## src/rtl/mem_arbiter.sv

```systemverilog
// Two-requester memory arbiter: icache (read-only) and dcache (read/write) share one
// memory port, one transaction in flight, dcache favoured with bounded icache starvation.
module mem_arbiter #(
  parameter int STARVE_MAX = 2
) (
  input  logic        clk,
  input  logic        rst_n,
  // icache
  input  logic        i_req,
  input  logic [31:0] i_addr,
  input  logic [7:0]  i_len,
  output logic        i_gnt,
  output logic        i_rvalid,
  output logic [31:0] i_rdata,
  output logic        i_rlast,
  // dcache
  input  logic        d_req,
  input  logic        d_we,
  input  logic [31:0] d_addr,
  input  logic [7:0]  d_len,
  output logic        d_gnt,
  input  logic        d_wvalid,
  input  logic [31:0] d_wdata,
  output logic        d_wready,
  output logic        d_rvalid,
  output logic [31:0] d_rdata,
  output logic        d_rlast,
  output logic        d_bdone,
  // memory
  output logic        m_avalid,
  output logic [31:0] m_addr,
  output logic        m_we,
  output logic [7:0]  m_len,
  input  logic        m_aready,
  input  logic        m_rvalid,
  input  logic [31:0] m_rdata,
  input  logic        m_rlast,
  output logic        m_wvalid,
  output logic [31:0] m_wdata,
  output logic        m_wlast,
  input  logic        m_wready,
  input  logic        m_bvalid
);

  localparam int NREQ  = 2;
  localparam int OWN_D = 0;
  localparam int OWN_I = 1;
  localparam int SW    = (STARVE_MAX > 1) ? $clog2(STARVE_MAX + 1) : 1;
  localparam logic [SW-1:0] STARVE_LIM = SW'(STARVE_MAX);

  typedef enum logic [2:0] {
    IDLE  = 3'd0,
    ADDR  = 3'd1,
    RDATA = 3'd2,
    WDATA = 3'd3,
    WRESP = 3'd4
  } state_t;

  state_t        state_reg, state_next;
  logic          owner_reg, owner_next;   // 1 = icache, 0 = dcache
  logic [31:0]   addr_reg, addr_next;
  logic [7:0]    len_reg, len_next;
  logic          we_reg, we_next;
  logic [7:0]    beat_reg, beat_next;
  logic [SW-1:0] starve_reg, starve_next;

  logic            pick_i;
  logic            rd_route;
  logic [NREQ-1:0] gnt_vec;
  logic [NREQ-1:0] rvalid_vec;
  logic [NREQ-1:0] rlast_vec;
  logic [31:0]     rdata_vec [NREQ];

  always_ff @(posedge clk) begin
    if (!rst_n) begin
      state_reg  <= IDLE;
      owner_reg  <= 1'b0;
      addr_reg   <= '0;
      len_reg    <= '0;
      we_reg     <= 1'b0;
      beat_reg   <= '0;
      starve_reg <= '0;
    end else begin
      state_reg  <= state_next;
      owner_reg  <= owner_next;
      addr_reg   <= addr_next;
      len_reg    <= len_next;
      we_reg     <= we_next;
      beat_reg   <= beat_next;
      starve_reg <= starve_next;
    end
  end

  // While rst_n is low every strobe stays quiet, so an abandoned burst emits nothing.
  always_comb begin
    state_next  = state_reg;
    owner_next  = owner_reg;
    addr_next   = addr_reg;
    len_next    = len_reg;
    we_next     = we_reg;
    beat_next   = beat_reg;
    starve_next = starve_reg;
    pick_i      = 1'b0;
    gnt_vec     = '0;
    rd_route    = 1'b0;
    m_avalid    = 1'b0;
    m_wvalid    = 1'b0;
    m_wdata     = '0;
    m_wlast     = 1'b0;
    d_wready    = 1'b0;
    d_bdone     = 1'b0;
    if (rst_n) begin
      case (state_reg)
        IDLE: begin
          if (i_req || d_req) begin
            pick_i     = i_req && (!d_req || (starve_reg == STARVE_LIM));
            owner_next = pick_i;
            addr_next  = pick_i ? i_addr : d_addr;
            len_next   = pick_i ? i_len : d_len;
            we_next    = !pick_i && d_we;
            state_next = ADDR;
          end
        end
        ADDR: begin
          m_avalid = 1'b1;
          if (m_aready) begin
            if (owner_reg) begin
              gnt_vec[OWN_I] = 1'b1;
              starve_next    = '0;
            end else begin
              gnt_vec[OWN_D] = 1'b1;
              if (i_req && (starve_reg != STARVE_LIM)) starve_next = starve_reg + 1'b1;
            end
            if (we_reg) begin
              beat_next  = len_reg;
              state_next = WDATA;
            end else begin
              state_next = RDATA;
            end
          end
        end
        RDATA: begin
          rd_route = 1'b1;
          if (m_rvalid && m_rlast) state_next = IDLE;
        end
        WDATA: begin
          m_wvalid = d_wvalid;
          m_wdata  = d_wdata;
          d_wready = m_wready;
          m_wlast  = (beat_reg == 8'd0);
          if (d_wvalid && m_wready) begin
            if (beat_reg == 8'd0) state_next = WRESP;
            else                  beat_next  = beat_reg - 8'd1;
          end
        end
        WRESP: begin
          if (m_bvalid) begin
            d_bdone    = 1'b1;
            state_next = IDLE;
          end
        end
        default: state_next = IDLE;
      endcase
    end
  end

  // Read return goes only to the requester that owns the current burst.
  for (genvar gi = 0; gi < NREQ; gi++) begin : g_route
    logic sel;
    assign sel            = rd_route && (int'(owner_reg) == gi);
    assign rvalid_vec[gi] = sel && m_rvalid;
    assign rlast_vec[gi]  = sel && m_rvalid && m_rlast;
    assign rdata_vec[gi]  = sel ? m_rdata : '0;
  end

  assign i_gnt    = gnt_vec[OWN_I];
  assign d_gnt    = gnt_vec[OWN_D];
  assign i_rvalid = rvalid_vec[OWN_I];
  assign i_rlast  = rlast_vec[OWN_I];
  assign i_rdata  = rdata_vec[OWN_I];
  assign d_rvalid = rvalid_vec[OWN_D];
  assign d_rlast  = rlast_vec[OWN_D];
  assign d_rdata  = rdata_vec[OWN_D];

  assign m_addr = rst_n ? addr_reg : '0;
  assign m_len  = rst_n ? len_reg : '0;
  assign m_we   = rst_n && we_reg;

endmodule

```

## config.mk

```make
export PLATFORM = asap7
export DESIGN_NAME = mem_arbiter
export DESIGN_NICKNAME = d
export VERILOG_FILES = /design/src/rtl/mem_arbiter.sv
export SDC_FILE = /design/constraint.sdc
export NUM_CORES = 1
export LEC_CHECK = 0
export ABC_AREA = 1
export BUFFER_PORTS_ARGS = -buffer_cell BUFx2_ASAP7_75t_R
export CAP_MARGIN = 20
export CORE_UTILIZATION = 40
export CORNER = TC
export CTS_CLUSTER_DIAMETER = 15
export DETAILED_ROUTE_END_ITERATION = 10
export PLACE_DENSITY = 0.78
export SLEW_MARGIN = 20
export SYNTH_ARGS = -nofsm -noshare
export SYNTH_HDL_FRONTEND = slang
export SYNTH_SLANG_ARGS = --single-unit
```

## constraint.sdc

```tcl
# times in ps, capacitances in fF
create_clock -name clk -period 260 [get_ports clk]
set_input_delay 13 -clock clk [delete_from_list [all_inputs] [get_ports clk]]
set_output_delay 13 -clock clk [all_outputs]
set_load 1 [all_outputs]
```

======== Word level (Yosys, flattened, before mapping) ========
Index checks and enable logic that the tools add are counted.
storage, ports and cells
  flip-flop bits (word level) ............. 55
  input bits .............................. 155
  output and inout port bits .............. 148
cells by class
  add/sub/neg operators ................... 2
  equality and inequality tests ........... 14
  mux-type cells .......................... 41
  bitwise logic cells ..................... 1
  reduce and logical (&&, ||, !) cells .... 24
operators with widths
  kind                 count
  $mux 32              6
  $mux 8               6
  $mux 3               6
  $ne 2x2->1 const B   9
  $mux 1               16
  $pmux 8 s2           1
  $pmux 3 s5           1
  $logic_and 1x1->1    12
  $mux 2               5
  $logic_not 8->1      1
  $sub 8x1->8 const B  1
  $eq 3x2->1 const B   2
  $reduce_and 6->1     1
  $reduce_and 5->1     1
  $reduce_bool 2->1    2
  $eq 3x1->1 const B   1
  $eq 3x3->1 const B   1
  $logic_not 3->1      1
  $reduce_and 3->1     1
  $add 2x1->2 const B  1
  $eq 2x2->1 const B   1
  $logic_not 1->1      2
  $logic_or 1x1->1     2
  $reduce_and 2->1     1
  $not 1->1            1

======== Longest topological paths before layout ========
Gate-level depths: netlist of run 1.
  word-level depth ........................ 6
  gate-level depth with buffers ........... 9
  gate-level depth less buffers ........... 8

======== Least setup slack after synthesis of run 1 ========
No wires, ideal clock.
  path type ............................... flip-flop to flip-flop
  from .................................... register state_reg[1]
  to ...................................... register beat_reg[5]
  data arrival time ....................... 241.9 ps
  data required time ...................... 239.7 ps
  slack ................................... -2.2 ps
  cell stages (with the launch flop) ...... 9
  buffers on the path ..................... 0
  path through ............................ DFFHQNx1 -> INVx3 -> AND3x4 -> NAND2x2 -> NAND2x2 -> AOI21x1 -> INVx4 -> NOR2x1 -> NOR2x1
between the ends
  cells in the longest elaborated chain, start to end .. 3
  elaborated cells between the ends (all ways) .. 9
  classes of those cells .................. eq/ne (6); mux (1); reduce/logical (2)
RTL lines
  item                                                              line  RTL
  start, declared                                                   59    state_t state_reg, state_next;
  start signal, assigned                                            84    state_reg <= state_next;
  $eq 3x2->1 / $eq 3x1->1 (equally long branches)                   113   case (state_reg)
  $ne 2x2->1 (no line) / $reduce_bool 2->1 (equally long branches)  n/a
  $reduce_and 5->1 (no line)                                        n/a
  end signal, assigned                                              89    beat_reg <= beat_next;
  end, declared                                                     64    logic [7:0] beat_reg, beat_next;
Parallel ways exist; a longest one is shown, timed or not.
A chain may end at the register's enable or synchronous reset.

======== Worst setup path in the final report of run 1 ========
  from .................................... register state_reg[0]
  to ...................................... output port i_rdata[22]
between the ends
  cells in the longest elaborated chain, start to end .. 5
RTL lines
  item               line  RTL
  $eq 3x2->1         113
  $mux 1             113
  $mux 1             112   if (rst_n) begin
  $logic_and 1x1->1  170   assign sel = rd_route && (int'(owner_reg) == gi);
  $mux 32            173   assign rdata_vec[gi] = sel ? m_rdata : '0;
  end, declared      14    output logic [31:0] i_rdata,
No other way between the ends.

==> impl_metrics.yaml, run 1 <==
outcome:
  status: "complete, but fails checks"
  violations: "setup timing"
global_routing:
  grt-ovfl-total: 0
  grt_pass1_wl_mm: 3.22
  grt_pass1_vias: 6307
  grt_use_m3_pct: 26.3
  grtUsageTotal_pct: 12.7
  gr-usage-m4_pct: 6.83
  grt_max_degree: 41
  m2_usage_pct: 24.5
  top_usage_layer: "M3"
timing:
  clock_skew_ps: 3.25
  relSlewSlack_pct: 64.0
  clock.fmax_ghz: 3.44
  fin_tns_setup_ps: -2818
  fin_ws_ps: -30.6
  fin_crit_ps: 291
  setup_violations: 145
  fin_crit_sh_pct: 112
  hold_viol: 0
  rsz0062_at_grt: "yes"
  max_slew.worst_pin.slew_ps: 115
  drv_slew: 0
floorplan:
  die_area_um2: 200
  start_util_pct: 41.2
  die_h_um: 14.2
  core_area_um2: 144
  io_pins: 303
  rows: 44
  dieWidth_um: 14.2
drt:
  ant_nets: 0
  firstDrtPassIters: 4
  drt-initial-drc-count: 135
  wl_mm: 2.38
  vias: 6835
  avgViaCountPerCell: 6.52
  route.detailed.drc: 0
  wl_per_cell_um: 2.27
hold_path:
  hp-start: "i_addr[0]"
  hold_depth: 4
  whs_endpoint: "addr_reg[0]"
  min_path_type: "in2reg"
cells_and_area:
  layout-drive-gt1-share_pct: 60.0
  antenna_cells: 0
  mostFrequentLayoutCell: "BUFx2"
  area_delta_synth_final_pct: 76.8
  largest_reg_flops: 32
  mostFrequentLayoutCells: "BUFx2 (279), BUFx3 (87), BUFx6f (82)"
  final_util_pct: 72.7
  nets: 1115
  final_area_um2: 105
worst_setup_path:
  rr_worst_depth: 10
  path_delay_family: "simple AND/OR/NAND/NOR gates"
  worstSetupPathType: "reg2out"
  cp_common_cell: "BUFx3"
  r2r-end: "addr_reg[17]"
  startpoint: "state_reg[0]"
  startpoint_type: "flop"
  crit_buf_inv: 3
  crit_path_max_incr_delay_ps: 63
  r2r_setup_slack_ps: -19
  worstPathMaxFanout: 7
  cp_slowest_cell: "DFFHQNx1"
  critPathRequiredTime_ps: 247
  arrival_ps: 278
  endpoint_kind: "primary output"
  crit_chain: "BUFx3 -> AND5x2 -> BUFx6f -> AND2x2 -> BUFx3"
  rr_startpoint: "state_reg[1]"
power:
  cellPowerDensity_mw_per_mm2: 11900
  p_leak_nw: 129
  ir_worst_vdd_v: 0.00451
clock_tree:
  cts.path.max_buffers: 2
  root_buffer: "BUFx4"
  cts_tree: "built"
  clk_pin_slew_worst_paths_ps: 29
  cts_max_level: 2
  cts_sinks: 55
  clk_latency_ps: 60
  numCtsBuffers: 5
placed_design:
  place.gp.congestion: 0.609
  place_worst_setup_slack_ps: 4.10
  dp_hpwl_mm: 1.46
  port-buffer-count: 302
  dpl_cell_area_um2: 83.1
logic_synthesis:
  ys_types: 28
  synth_top_area_share_pct: 27.1
  synth_cells: 544
  yosys_register_bits: 55
  syn_area_um2: 59.1
  yosys_warnings: 1
  syn_area_per_cell_um2: 0.109
  yosys-top-cells-area: "DFFHQNx1 (27%), AND2x2 (12%), NAND2x1 (9.2%)"
  syn_nets: 699
  seq_area_frac_synth_pct: 27.1
  synth_top_cell_by_area: "DFFHQNx1"
run:
  max_cap_violations: 0
==> stage by stage <==
stage	hold slack, ps	power [mW]	instances
final	3.69	1.25	1048
after global routing	1.64	1.29	1048
after CTS	1.65	1.11	1023
after detailed placement	44.4	0.918	916
after global placement	44.6	0.916	916
after floorplan	24.5	0.782	544
==> worst reg2reg max path: cells and delay by family, from the launching register on <==
kind | cells | stage delay, ps
flip-flops | 1 | 70
AO/OA/AOI/OAI | 1 | 29
buffers and inverters | 6 | 122
AND/OR/NAND/NOR | 3 | 56
==> cell type report <==
type / instances / area [µm²]
repair buffers: 454 / 41.2
clock inverters: 1 / 0.0729
multi-input cells: 379 / 41.0
inverters: 65 / 3.08
well taps: 88 / 2.57
clock buffers: 6 / 0.583
fillers: 643 / 39.2
flip-flops and latches: 55 / 16.1
==> worst max-delay path by stage <==
stage / end / depth (start not counted)
4_1_cts: i_rdata[16] / 5
5_1_grt: i_rdata[22] / 5
2_1_floorplan: beat_reg[5] / 8
6_report: i_rdata[22] / 5
3_3_place_gp: d_wready / 5
3_5_place_dp: m_wdata[20] / 5
==> power breakdown <==
| group | switching [mW] | leakage (nW) | internal [mW] | total (mW) |
|---|---|---|---|---|
| combinational | 0.336 | 116 | 0.374 | 0.710 |
| clock | 0.0777 | 0.742 | 0.0407 | 0.118 |
| sequential | 0.0393 | 12.4 | 0.378 | 0.417 |
| total | 0.453 | 129 | 0.792 | 1.25 |
==> repair_timing <==
action | 4_1_cts | 5_1_grt
endpoints found under the hold margin | 42 | 0
cloned | 8 | 10
hold buffers | 82 | 0
setup buffers | 10 | 17
endpoints found under the setup margin | 104 | 151
gates resized for setup | 198 | 97
pin swaps | 40 | 51
==> layer usage <==
layer / up-vias / wire [µm]
M7: - / 0
M6: 0 / 0
M5: 0 / 124
M4: 150 / 365
M3: 631 / 1140
M2: 3444 / 750
M1: 2610 / -
==> cells by family (layout without fill, tap and decap cells) <==
family / Yosys count / count (layout) / share of synthesized area (%)
buffers and inverters: 110 / 526 / 10.8
flip-flops: 55 / 55 / 27.1
AO/OA/AOI/OAI: 120 / 120 / 21.5
AND/OR/NAND/NOR: 257 / 257 / 40.1
XOR/XNOR: 2 / 2 / 0.542
==> synth_stat cells <==
master / n
AND2x2: 79
AND3x1: 36
AND3x4: 2
AND4x1: 1
AND5x1: 3
AO21x1: 46
AO32x1: 40
AOI211x1: 1
AOI21x1: 16
AOI22x1: 1
BUFx2: 42
BUFx3: 1
BUFx4f: 1
BUFx6f: 1
DFFHQNx1: 55
INVx1: 60
INVx2: 2
INVx3: 2
INVx4: 1
NAND2x1: 62
NAND2x2: 4
NAND3x1: 5
NOR2x1: 61
NOR2x2: 1
NOR3x1: 3
OA21x2: 3
OAI21x1: 13
XOR2x2: 2
Power figures use the tool's default switching activity.
==> inputs of run 2 (changes only) <==
--- a/config.mk
+++ b/config.mk
@@ -12,7 +12,7 @@
 export CORNER = TC
 export CTS_CLUSTER_DIAMETER = 15
 export DETAILED_ROUTE_END_ITERATION = 10
-export PLACE_DENSITY = 0.78
+export PLACE_DENSITY = 0.75
 export SLEW_MARGIN = 20
 export SYNTH_ARGS = -nofsm -noshare
 export SYNTH_HDL_FRONTEND = slang
==> constraint.sdc (replaced) <==
# times in ps, capacitances in fF
create_clock -name clk -period 360 [get_ports clk]
set_input_delay 18 -clock clk [delete_from_list [all_inputs] [get_ports clk]]
set_output_delay 18 -clock clk [all_outputs]
set_load 1 [all_outputs]
==> impl_metrics.yaml, run 2 (synthesized netlist as in run 1, its figures left out) <==
power:
  cellPowerDensity_mw_per_mm2: 8830
  ir_worst_vdd_v: 0.00303
  p_leak_nw: 88.2
  totalPowerFinal_uw: 780
clock_tree:
  cts.path.max_buffers: 2
  clk_pin_slew_worst_paths_ps: 31
  cts_sinks: 55
  cts_max_level: 2
  numCtsBuffers: 5
  cts_setup_buffers: 0
  cts_tree: "built"
  clk_latency_ps: 60
  cts.repair.resized: 0
  root_buffer: "BUFx4"
floorplan:
  io_pins: 303
  rows: 44
  start_util_pct: 41.2
  core_area_um2: 144
  die_area_um2: 200
  die_h_um: 14.2
  dieWidth_um: 14.2
drt:
  wl_m3_um: 854
  wl_m2_um: 633
  vias: 6202
  topRoutingLayerUsed: "M5"
  ant_nets: 0
  wl_per_cell_um: 1.93
  avgViaCountPerCell: 6.26
  route.detailed.drc: 0
  wl_mm: 1.91
  drt-initial-drc-count: 147
  route.m4.wl_um: 320
  firstDrtPassIters: 4
hold_path:
  min_path_type: "in2reg"
  hold_depth: 4
timing:
  drv_slew: 0
  relSlewSlack_pct: 61.5
  fin_crit_sh_pct: 91.5
  clock.fmax_ghz: 3.04
  rsz0062_at_grt: "no"
  setup_violations: 0
  max_slew.worst_pin.slew_ps: 123
  fin_crit_ps: 329
  hold_viol: 0
  whs_ps: 7.57
  clock_skew_ps: 4.49
  fin_tns_setup_ps: 0
  fin_ws_ps: 30.6
cells_and_area:
  mostFrequentLayoutCells: "BUFx2 (387), AND2x2 (79), NAND2x1 (62)"
  fillCellCount: 740
  mostFrequentLayoutCell: "BUFx2"
  nets: 1057
  final_util_pct: 61.4
  layout-drive-gt1-share_pct: 55.5
  largest_reg_flops: 32
  antenna_cells: 0
  area_delta_synth_final_pct: 49.3
placed_design:
  place.gp.congestion: 0.724
  port-buffer-count: 302
  place_worst_setup_slack_ps: 60.2
  dp_hpwl_mm: 1.49
worst_setup_path:
  worstSetupPathType: "reg2out"
  startpoint_type: "flop"
  rr_worst_depth: 8
  endpoint_kind: "primary output"
  arrival_ps: 311
  worstPathMaxFanout: 49
  critPathRequiredTime_ps: 342
global_routing:
  grtUsageTotal_pct: 11.3
  grt_pass1_wl_mm: 2.92
  grt_max_degree: 43
  grt_pass1_vias: 6040
  grt-ovfl-total: 0
outcome:
  status: "finished, final reports clean"
run:
  max_cap_violations: 0
[run 2: cell count changes in the layout (fill, tap and decap cells not counted), sizes merged]
cell	change
BUF	-57
[run 2: layout make-up]
cell class / instances / area, µm² / area share [%]
tap: 88 / 2.57 / 2.91
inverter: 65 / 2.99 / 3.39
sequential: 55 / 16.0 / 18.2
timing repair buffer: 396 / 29.2 / 33.1
clock inverter: 1 / 0.117 / 0.132
clock buffer: 7 / 0.656 / 0.743
multi-input combinational: 379 / 36.7 / 41.6
[run 2: power breakdown]
part           switching, mW  internal [mW]  total (mW)
Sequential            0.0368          0.273       0.310
Clock                 0.0589         0.0329      0.0918
Combinational          0.192          0.186       0.378
[run 2: final timing paths]
check,slack [ps],startpoint,to
max reg2reg,32,state_reg[1],beat_reg[6]
min,8,i_addr[0],addr_reg[0]
max,31,state_reg[1],m_wlast
min reg2reg,70,len_reg[1],beat_reg[1]
[run 2: per-stage QoR]
step                      cells  cell area [µm²]
after detailed placement    901             81.5
final                       991             88.3
after CTS                   992             88.4
after global placement      901             81.5
after floorplan             544             59.1
after global routing        991             88.3
[run 2: repair_timing]
| item | 4_1_cts | 5_1_grt |
|---|---|---|
| setup endpoints to repair | 0 | 34 |
| hold buffers | 83 | 0 |
| hold endpoints to repair | 44 | 0 |
[run 2: layer usage]
layer  vias up  track usage, %
M7           -               0
M6           0               0
M5           0            3.91
M4         112            5.92
M3         535            22.1
M2        3059            23.2
M1        2496               -
[run 2: critical path, cell delays in order (launching register included)]
cell      delay [ps]
DFFHQNx1          79
INVx3             24
AND3x4            70
AND5x1            54
BUFx2             21
==> inputs of run 3 (changes only) <==
--- a/config.mk
+++ b/config.mk
@@ -8,11 +8,14 @@
 export ABC_AREA = 1
 export BUFFER_PORTS_ARGS = -buffer_cell BUFx2_ASAP7_75t_R
 export CAP_MARGIN = 20
-export CORE_UTILIZATION = 40
+export CELL_PAD_IN_SITES_DETAIL_PLACEMENT = 1
+export CELL_PAD_IN_SITES_GLOBAL_PLACEMENT = 2
+export CORE_UTILIZATION = 26
 export CORNER = TC
 export CTS_CLUSTER_DIAMETER = 15
 export DETAILED_ROUTE_END_ITERATION = 10
-export PLACE_DENSITY = 0.75
+export MAX_ROUTING_LAYER = M5
+export PLACE_DENSITY_LB_ADDON = 0.1
 export SLEW_MARGIN = 20
 export SYNTH_ARGS = -nofsm -noshare
 export SYNTH_HDL_FRONTEND = slang
==> impl_metrics.yaml, run 3 (synthesized netlist as in run 1, its figures left out) <==
worst_setup_path:
  startpoint_type: "flop"
  crit_path_max_incr_delay_ps: 79
  arrival_ps: 386
  worstSetupPathType: "reg2reg"
  crit_buf_inv: 2
  critPathRequiredTime_ps: 410
  r2r_setup_slack_ps: 24
  r2r-end: "beat_reg[6]"
  cp_slowest_cell: "DFFHQNx1"
  rr_startpoint: "state_reg[1]"
  crit_chain: "INVx3 -> AND3x4 -> NAND2x2 -> NAND2x2 -> AOI21x1 -> INVx4 -> NOR2x1 -> NOR2x1"
  rr_worst_depth: 8
  worstPathMaxFanout: 49
  endpoint_kind: "flop"
  path_delay_family: "simple AND/OR/NAND/NOR gates"
floorplan:
  die_area_um2: 292
  dieWidth_um: 17.1
  die_h_um: 17.1
  rows: 55
  core_area_um2: 223
  io_pins: 303
  start_util_pct: 26.5
hold_path:
  hp-start: "i_addr[0]"
  min_path_type: "in2reg"
  whs_endpoint: "addr_reg[0]"
  hold_depth: 4
clock_tree:
  cts.repair.resized: 0
  numCtsBuffers: 5
  clk_pin_slew_worst_paths_ps: 32
  cts_sinks: 55
  cts_max_level: 2
  cts.path.max_buffers: 2
  cts_setup_buffers: 0
  root_buffer: "BUFx4"
  clk_latency_ps: 61
  cts_tree: "built"
cells_and_area:
  regArea_um2: 16.0
  layout-drive-gt1-share_pct: 55.4
  multi_input_area_um2: 36.7
  fillCellCount: 1612
  nets: 1056
  largest_reg_flops: 32
  mostFrequentLayoutCells: "BUFx2 (387), AND2x2 (79), NAND2x1 (62)"
  final_area_um2: 89.3
  area_delta_synth_final_pct: 51.0
  mostFrequentLayoutCell: "BUFx2"
  antenna_cells: 0
  layout.cells.non_filler: 1012
placed_design:
  place_inst: 921
  dp_hpwl_mm: 1.72
  port-buffer-count: 302
  dpl_cell_area_um2: 82.0
  place.gp.congestion: 0.592
run:
  max_cap_violations: 0
power:
  ir_worst_vdd_v: 0.00303
  seq_power_share_pct: 37.8
  p_leak_nw: 88.9
  cellPowerDensity_mw_per_mm2: 9180
  swShare_pct: 35.7
  clkPwrFrac_pct: 15.8
  comb_power_share_pct: 46.4
  p_int_uw: 527
  switching_power_uw: 293
global_routing:
  grt_max_degree: 50
  grt-ovfl-total: 0
  grt_pass1_vias: 6290
  grt_pass1_wl_mm: 3.32
  grtUsageTotal_pct: 11.7
drt:
  wl_per_cell_um: 2.18
  route.detailed.drc: 0
  vias: 6137
  wl_mm: 2.20
  ant_nets: 0
  firstDrtPassIters: 4
  avgViaCountPerCell: 6.06
  drt-initial-drc-count: 84
timing:
  clock_skew_ps: 4.13
  fin_crit_ps: 336
  rsz0062_at_grt: "no"
  setup_violations: 0
  max_slew.worst_pin.slew_ps: 117
  clock.fmax_ghz: 2.98
  hold_viol: 0
  fin_tns_setup_ps: 0
  fin_crit_sh_pct: 93.3
  relSlewSlack_pct: 63.4
  drv_slew: 0
outcome:
  status: "finished, final reports clean"
==> run 3: changes by cell type in the layout (fill, tap and decap cells not counted), sizes merged <==
cell,previous run,this run
INV,66,65
==> run 3: how the worst max path moves through the flow <==
stage	startpoint	endpoint	slack [ps]	cells past startpoint
final	state_reg[1]	beat_reg[6]	24	8
after global routing	state_reg[1]	beat_reg[2]	3	6
after CTS	state_reg[1]	m_wdata[30]	3	5
after detailed placement	state_reg[1]	state_reg[2]	53	8
after global placement	state_reg[1]	state_reg[2]	60	8
after floorplan	state_reg[1]	beat_reg[5]	98	8
==> run 3: power groups by stage <==
stage	Sequential (mW)	Combinational, mW	Clock, mW
floorplan	0.307	0.258	0
global placement	0.318	0.331	0
detailed placement	0.319	0.333	0
CTS	0.310	0.384	0.133
global route	0.313	0.405	0.137
finish	0.310	0.381	0.129
==> run 3: worst reg2reg max path, delay by kind of cell, from the launching register on <==
kind	cells	stage delay [ps]
and+or+nand+nor	5	151
DFF	1	79
buffers and inverters	2	47
AOI/OAI and AO/OA	1	47
==> run 3: per-stage QoR <==
stage	hold WS, ps	power, mW	worst slack (ps)	utilization, %
detailed placement	49.1	0.652	53.3	36.8
CTS	3.35	0.827	2.56	40.1
floorplan	30.7	0.565	97.8	-
global placement	48.3	0.649	60.1	36.8
finish	5.92	0.819	24.0	40.0
global route	2.50	0.855	2.85	40.0
==> run 3: final cells by class <==
type                            instances  share of cell area, %
Multi-Input combinational cell        379                   41.1
Timing Repair Buffer                  395                   32.6
Sequential cell                        55                   18.0
Tap cell                              110                   3.59
Inverter                               65                   3.35
Clock buffer                            8                   1.37
==> run 3: routing by layer <==
metal,routed length (µm),global-route usage (%)
M5,153,3.79
M3,951,17.3
M4,247,3.96
M2,850,19.0
M6,0,-
M7,0,-
==> run 3: timing repair <==
| action | in CTS | in global routing |
|---|---|---|
| setup endpoints to repair | 0 | 32 |
| endpoints found under the hold margin | 45 | 0 |
| hold buffers | 84 | 0 |
